[src/rtl/qpsk_frame_ctrl.sv]
// Frame sequencer feeding the QPSK modulator's 32-bit AXIS input.
// Each accepted command produces: preamble words, then cmd_len payload words, then guard words.
module qpsk_frame_ctrl #(
  parameter int unsigned PRE_WORDS   = 4,
  parameter logic [31:0] PREAMBLE    = 32'hCCCCCCCC,
  parameter int unsigned GUARD_WORDS = 2,
  parameter logic [31:0] GUARD_WORD  = 32'h00000000,
  parameter int unsigned LEN_W       = 16
) (
  input  logic             clk,
  input  logic             reset,
  input  logic [LEN_W-1:0] cmd_len,
  input  logic             cmd_valid,
  output logic             cmd_ready,
  input  logic [31:0]      pl_tdata,
  input  logic             pl_tvalid,
  output logic             pl_tready,
  output logic [31:0]      m_tdata,
  output logic             m_tvalid,
  input  logic             m_tready,
  output logic             busy,
  output logic             frame_done,
  output logic [15:0]      frame_cnt
);

  typedef enum logic [1:0] {IDLE, PRE, PAY, GUARD} state_t;

  localparam logic [LEN_W-1:0] PRE_LAST   = LEN_W'(PRE_WORDS - 1);
  localparam logic [LEN_W-1:0] GUARD_LAST = LEN_W'(GUARD_WORDS - 1);

  state_t           state_q, state_d;
  logic [LEN_W-1:0] cnt_q, cnt_d;
  logic [LEN_W-1:0] len_q, len_d;
  logic             frame_done_q, frame_done_d;
  logic [15:0]      frame_cnt_q, frame_cnt_d;

  // The beat counter compares against the last index (len-1), so a
  // maximum-length payload never needs a count of 2^LEN_W.
  always_comb begin
    state_d      = state_q;
    cnt_d        = cnt_q;
    len_d        = len_q;
    frame_done_d = 1'b0;
    frame_cnt_d  = frame_cnt_q;
    cmd_ready    = 1'b0;
    m_tvalid     = 1'b0;
    m_tdata      = '0;
    pl_tready    = 1'b0;

    unique case (state_q)
      IDLE: begin
        cmd_ready = 1'b1;
        if (cmd_valid) begin
          len_d   = cmd_len;
          cnt_d   = '0;
          state_d = PRE;
        end
      end
      PRE: begin
        m_tvalid = 1'b1;
        m_tdata  = PREAMBLE;
        if (m_tready) begin
          if (cnt_q == PRE_LAST) begin
            cnt_d   = '0;
            state_d = (len_q != '0) ? PAY : GUARD;
          end else begin
            cnt_d = cnt_q + LEN_W'(1);
          end
        end
      end
      PAY: begin
        m_tdata   = pl_tdata;
        m_tvalid  = pl_tvalid;
        pl_tready = m_tready;
        if (pl_tvalid && m_tready) begin
          if (cnt_q == len_q - LEN_W'(1)) begin
            cnt_d   = '0;
            state_d = GUARD;
          end else begin
            cnt_d = cnt_q + LEN_W'(1);
          end
        end
      end
      GUARD: begin
        m_tvalid = 1'b1;
        m_tdata  = GUARD_WORD;
        if (m_tready) begin
          if (cnt_q == GUARD_LAST) begin
            cnt_d        = '0;
            state_d      = IDLE;
            frame_done_d = 1'b1;
            frame_cnt_d  = frame_cnt_q + 16'd1;
          end else begin
            cnt_d = cnt_q + LEN_W'(1);
          end
        end
      end
      default: state_d = IDLE;
    endcase
  end

  always_ff @(posedge clk) begin
    if (reset) begin
      state_q      <= IDLE;
      cnt_q        <= '0;
      len_q        <= '0;
      frame_done_q <= 1'b0;
      frame_cnt_q  <= '0;
    end else begin
      state_q      <= state_d;
      cnt_q        <= cnt_d;
      len_q        <= len_d;
      frame_done_q <= frame_done_d;
      frame_cnt_q  <= frame_cnt_d;
    end
  end

  assign busy       = (state_q != IDLE);
  assign frame_done = frame_done_q;
  assign frame_cnt  = frame_cnt_q;

endmodule
[config.mk]
export PLATFORM = asap7
export DESIGN_NAME = qpsk_frame_ctrl
export DESIGN_NICKNAME = d
export VERILOG_FILES = /design/src/rtl/qpsk_frame_ctrl.sv
export SDC_FILE = /design/constraint.sdc
export NUM_CORES = 1
export LEC_CHECK = 0
export BUFFER_PORTS_ARGS = -buffer_cell BUFx2_ASAP7_75t_R
export CORE_MARGIN = 1
export CORE_UTILIZATION = 45
export CORNER = BC
export CTS_BUF_LIST = BUFx8_ASAP7_75t_R BUFx16f_ASAP7_75t_R
export CTS_CLUSTER_DIAMETER = 15
export DETAILED_ROUTE_END_ITERATION = 10
export PLACE_DENSITY = 0.73
export SLEW_MARGIN = 20
export SYNTH_ARGS = -nofsm -noshare
export SYNTH_HDL_FRONTEND = slang
export SYNTH_SLANG_ARGS = --single-unit
[constraint.sdc]
# times in ps, capacitances in fF
create_clock -name clk -period 310 [get_ports clk]
set_input_delay 62 -clock clk [delete_from_list [all_inputs] [get_ports clk]]
set_output_delay 62 -clock clk [all_outputs]
set_load 5 [all_outputs]
==> flow_summary.json, run 1 <==
{
  "status": "complete, no violations",
  "core.rowCount": 38,
  "hold_path.class": "input pin to flip-flop",
  "ys_types": 33,
  "criticalPathCategory": "flip-flop to flip-flop",
  "tightest_slew_ps": 101.4,
  "cts-resized-gates": 0,
  "io_pins": 106,
  "clock_latency_ps": 39,
  "tns_ps": 0,
  "synth-seq-area-share_pct": 29.39,
  "die_x_um": 12.60,
  "synth_comb_area_leader": "simple AND/OR/NAND/NOR gates",
  "fmax_ghz": 3.340,
  "netlist_area_um2": 50.61,
  "remaining_drc_errors": 0,
  "routed_via_density": 6.987,
  "fin_crit_ps": 299.4,
  "gp_congestion": 0.5686,
  "crit_path_start_kind": "flip-flop",
  "max-vdd-ir-drop_v": 0.004486,
  "fin_total_pwr_mw": 0.6855,
  "fin_skew_ps": 2.861,
  "final_cells": 630,
  "synth_compound_area_share_pct": 19.88,
  "start_util_pct": 46.84,
  "slew_headroom_pct": 68.32,
  "crit_fanout": 10,
  "min_period_over_period_pct": 96.57,
  "core-area_um2": 108.0,
  "placed_cells": 622,
  "holdBufCountCts": 0,
  "rsz0062_at_grt": "false",
  "cts_buffer_depth": 2,
  "grt.total_usage_pct": 8.752,
  "dieArea_um2": 158.9,
  "worstPathArrival_ps": 331,
  "grt_pass1_wl_um": 1894,
  "synth_adder_area_share_pct": 0.2593,
  "clock-sinks": 51,
  "p_leak_nw": 42.71,
  "synth_warnings": 1,
  "layout_commonest_cell": "BUFx2",
  "path_clk_slew_ps": 15,
  "cp.required_ps": 342,
  "synthSimpleGateAreaFrac_pct": 35.38,
  "area_growth_syn_to_layout_pct": 24.75,
  "cts_tree": "done",
  "drtAntennaViolNets": 0,
  "syn_inst": 433,
  "synth_xor_area_share_pct": 7.001,
  "cts_max_level": 2,
  "numCtsBuffers": 5,
  "wl_per_cell_um": 1.840,
  "portBuffers": 105,
  "fillers": 574,
  "cts-root-buf": "BUFx8",
  "die_y_um": 12.60,
  "post-cts-setup-buffers": 0,
  "antenna_cells": 0,
  "wirelength_um": 1159,
  "cap_violations": 0,
  "first_iter_violations": 155,
  "layout_common_cells": "BUFx2, AND3x1, DFFHQNx1",
  "worstSetupEndpointType": "flip-flop",
  "ys_ff_latch": 51,
  "fin_util_pct": 58.43,
  "num_vias": 4402,
  "drive_gt1_share_pct": 40.25,
  "avgSynthCellArea_um2": 0.1169,
  "grt_start_max_net_pins": 29,
  "syn_nets": 486,
  "setup_violations": 0,
  "final_hold_viol_count": 0,
  "grt_pass1_vias": 4215,
  "p_per_area_mw_per_mm2": 10860,
  "slew_viol_final": 0,
  "whs_ps": 38.80,
  "fin_nets": 606,
  "firstDrtPassIters": 4,
  "grt-ovfl-total": 0,
  "hpwlAfterDp_um": 930.1
}
[state kept, by name, indices dropped and copies added, names as in the netlist]
name	cells
len_q	16
cnt_q	16
state_q	2
frame_done	1
frame_cnt	16
[Yosys cell counts, drive strengths merged]
| cell | number | share of area (%) |
|---|---|---|
| OR3 | 25 | 4.3 |
| BUF | 26 | 4.0 |
| OR2 | 9 | 1.6 |
| OA211 | 20 | 4.6 |
| AND4 | 15 | 3.0 |
| AO32 | 16 | 3.7 |
| OA222 | 1 | 0.35 |
| NAND3 | 5 | 1.6 |
| AO221 | 6 | 1.7 |
| AND3 | 55 | 9.5 |
| NOR2 | 13 | 2.2 |
| AND2 | 19 | 3.3 |
| NOR3 | 1 | 0.32 |
| OAI21 | 5 | 1.2 |
| DFFHQN | 51 | 29 |
| MAJ | 1 | 0.26 |
| OA21 | 2 | 0.40 |
| XNOR2 | 19 | 6.1 |
| OR4 | 8 | 1.6 |
| OR5 | 5 | 1.2 |
| AOI21 | 6 | 1.4 |
| INV | 47 | 4.1 |
| AND5 | 3 | 0.69 |
| AOI211 | 1 | 0.35 |
| AO21 | 36 | 6.2 |
| NAND2 | 35 | 6.1 |
| XOR2 | 3 | 0.95 |
[through the flow]
stage	worst slack (ps)	area, µm²
finish	10.64	63.13
floorplan	1.118	50.62
CTS	11.64	63.13
global route	3.527	63.13
global placement	9.500	61.50
detailed placement	7.148	61.50
[final cells by class]
| class | count | area, µm² | area share [%] |
|---|---|---|---|
| repair buffers | 139 | 10.69 | 16.93 |
| flip-flops and latches | 51 | 14.89 | 23.58 |
| inverters | 47 | 2.070 | 3.279 |
| clock buffers | 7 | 1.516 | 2.402 |
| clock inverters | 1 | 0.1166 | 0.1848 |
| well taps | 76 | 2.216 | 3.510 |
| multi-input cells | 309 | 31.64 | 50.12 |
[final timing paths]
path | from | endpoint | slack [ps] | depth (start not counted)
min reg2reg | frame_cnt[2]$_SDFFE_PP0P_ | frame_cnt[2]$_SDFFE_PP0P_ | 49 | 2
max reg2reg | cnt_q[7]$_SDFFE_PP0P_ | frame_cnt[15]$_SDFFE_PP0P_ | 11 | 8
min | reset | frame_cnt[9]$_SDFFE_PP0P_ | 39 | 2
max | cnt_q[7]$_SDFFE_PP0P_ | frame_cnt[15]$_SDFFE_PP0P_ | 11 | 8
[logic make-up (layout without fill, tap and decap cells)]
kind of cell / count (synthesis) / after routing
xor+xnor: 22 / 22
fa+ha+maj: 1 / 1
simple gates: 193 / 193
flops: 51 / 51
buf+inv: 73 / 194
compound gates: 93 / 93
[where the power goes]
part	total, mW	switching [mW]	internal (mW)
combinational	0.190	0.0954	0.0946
sequential	0.268	0.0103	0.258
clock	0.227	0.0926	0.134
[critical path, cell delays in order (launching register included)]
cell      delay [ps]
DFFHQNx2          44
INVx2              9
OR5x1             36
OR5x1             34
OR5x1             55
OR5x1             45
OR4x1             32
XNOR2x2           22
AND2x2            14
[routing by layer]
metal | GRT usage [%] | wire [µm] | up-vias
M1 | - | - | 1781
M2 | 18.64 | 421 | 2233
M3 | 18.02 | 550 | 286
M4 | 2.170 | 99 | 102
M5 | 3.791 | 88 | 0
M6 | 0 | 0 | 0
M7 | 0 | 0 | -
No activity file was read; power rests on OpenSTA's default activity.
==> run 2, diff against run 1 <==
--- a/config.mk
+++ b/config.mk
@@ -5,14 +5,14 @@
 export SDC_FILE = /design/constraint.sdc
 export NUM_CORES = 1
 export LEC_CHECK = 0
-export BUFFER_PORTS_ARGS = -buffer_cell BUFx2_ASAP7_75t_R
 export CORE_MARGIN = 1
 export CORE_UTILIZATION = 45
 export CORNER = BC
 export CTS_BUF_LIST = BUFx8_ASAP7_75t_R BUFx16f_ASAP7_75t_R
 export CTS_CLUSTER_DIAMETER = 15
 export DETAILED_ROUTE_END_ITERATION = 10
-export PLACE_DENSITY = 0.73
+export DONT_BUFFER_PORTS = 1
+export PLACE_DENSITY_LB_ADDON = 0.2
 export SLEW_MARGIN = 20
 export SYNTH_ARGS = -nofsm -noshare
 export SYNTH_HDL_FRONTEND = slang
==> flow_summary.json, run 2 (synthesis results as in run 1) <==
{
  "slew_viol_final": 0,
  "num_vias": 4000,
  "antenna_cells": 0,
  "portBuffers": 0,
  "holdBufCountCts": 0,
  "crit_fanout": 10,
  "routed_via_density": 7.648,
  "final_hold_viol_count": 0,
  "path_buf_inv": 1,
  "max-vdd-ir-drop_v": 0.006114,
  "place_ws_ps": 6.120,
  "firstDrtPassIters": 4,
  "remaining_drc_errors": 0,
  "path_clk_slew_ps": 15,
  "critPathTopFamily": "simple AND/OR/NAND/NOR gates",
  "fmax_ghz": 3.310,
  "clock-sinks": 51,
  "wl_per_cell_um": 2.120,
  "placed_cells": 516,
  "cts_buffer_depth": 2,
  "slowest_stage": "OR5x1",
  "worstPathArrival_ps": 333,
  "crit_path_start_kind": "flip-flop",
  "io_pins": 106,
  "first_iter_violations": 128,
  "hpwlAfterDp_um": 866.8,
  "die_x_um": 12.60,
  "tns_ps": 0,
  "cts_tree": "done",
  "setup_ws_ps": 7.921,
  "cap_violations": 0,
  "layout_common_cells": "AND3x1, DFFHQNx1, INVx1",
  "fillers": 551,
  "area_growth_syn_to_layout_pct": 8.845,
  "grt_pass1_vias": 3661,
  "slew_headroom_pct": 68.27,
  "core-area_um2": 108.0,
  "dieArea_um2": 158.9,
  "cts-root-buf": "BUFx8",
  "fin_skew_ps": 3.227,
  "fin_nets": 500,
  "gp_congestion": 0.5699,
  "cts-resized-gates": 0,
  "fin_crit_ps": 302.1,
  "setup_violations": 0,
  "clock_latency_ps": 38,
  "worstSetupEndpointType": "flip-flop",
  "post-cts-setup-buffers": 0,
  "fin_util_pct": 50.99,
  "slowest_delay_ps": 42,
  "cts_max_level": 2,
  "grt.total_usage_pct": 8.036,
  "wl_m3_um": 535,
  "cp.required_ps": 341,
  "wirelength_um": 1109,
  "drt-m2-wl_um": 417,
  "layout_commonest_cell": "AND3x1",
  "p_per_area_mw_per_mm2": 11230,
  "status": "complete, no violations",
  "tightest_slew_ps": 101.5,
  "start_util_pct": 46.84,
  "grt_pass1_wl_um": 1715,
  "drive_gt1_share_pct": 25.95,
  "core.rowCount": 38,
  "rsz0062_at_grt": "false",
  "final_cells": 523,
  "path_cells": "NAND2x1 > OR5x1 > OR5x1 > OR5x1 > BUFx6f > OR5x1 > OR4x1 > XNOR2x2 > AND2x2",
  "p_leak_nw": 36.99,
  "grt_start_max_net_pins": 48,
  "min_period_over_period_pct": 97.44,
  "numCtsBuffers": 5,
  "m4_length_um": 85,
  "die_y_um": 12.60,
  "cp_common_cell": "OR5x1",
  "drtAntennaViolNets": 0,
  "hold_path.class": "input pin to flip-flop",
  "grt-ovfl-total": 0,
  "criticalPathCategory": "flip-flop to flip-flop"
}
==> run 2: changes by cell type in the layout (fill, tap and decap cells not counted), sizes merged <==
cell and delta:
BUF -107
==> run 2: final cells by class <==
cell class / count / area (µm²) / share of cell area (%)
sequential: 51 / 14.89 / 27.02
clock inverter: 1 / 0.07290 / 0.1323
multi-input combinational: 309 / 31.64 / 57.44
inverter: 47 / 2.070 / 3.759
timing repair buffer: 33 / 3.003 / 5.453
clock buffer: 6 / 1.196 / 2.170
tap: 76 / 2.216 / 4.023
==> run 2: worst paths after layout <==
check	startpoint	depth (start not counted)	end	slack, ps
worst min-delay path	reset	1	frame_done$_SDFF_PP0_	18
worst min register to register	frame_cnt[2]$_SDFFE_PP0P_	2	frame_cnt[2]$_SDFFE_PP0P_	49
worst max register to register	cnt_q[4]$_SDFFE_PP0P_	9	frame_cnt[15]$_SDFFE_PP0P_	8
worst max-delay path	cnt_q[4]$_SDFFE_PP0P_	9	frame_cnt[15]$_SDFFE_PP0P_	8
==> run 2: where the power goes <==
group          internal [mW]  total, mW  leakage [nW]  switching, mW
clock                  0.104      0.189          1.14         0.0847
combinational         0.0744      0.162          27.5         0.0875
sequential             0.258      0.268          8.39        0.00984
total                  0.437      0.619          37.0          0.182
==> run 2: per-stage QoR <==
step                area [µm²]  total power, mW  hold slack [ps]
floorplan                50.62           0.4233            46.00
global placement         53.81           0.4373            48.20
detailed placement       53.81           0.4377            47.89
CTS                      55.08           0.6203            17.56
global route             55.08           0.6333            17.49
finish                   55.08           0.6188            18.27
==> run 2: per-layer routing <==
layer  vias up  GRT usage [%]  share of wire, %
M1        1568              -                 -
M2        2087          17.48                38
M3         257          16.51                48
M4          88          2.219               7.7
M5           0          2.875               6.3
M6           0              0                 0
M7           -              0                 0
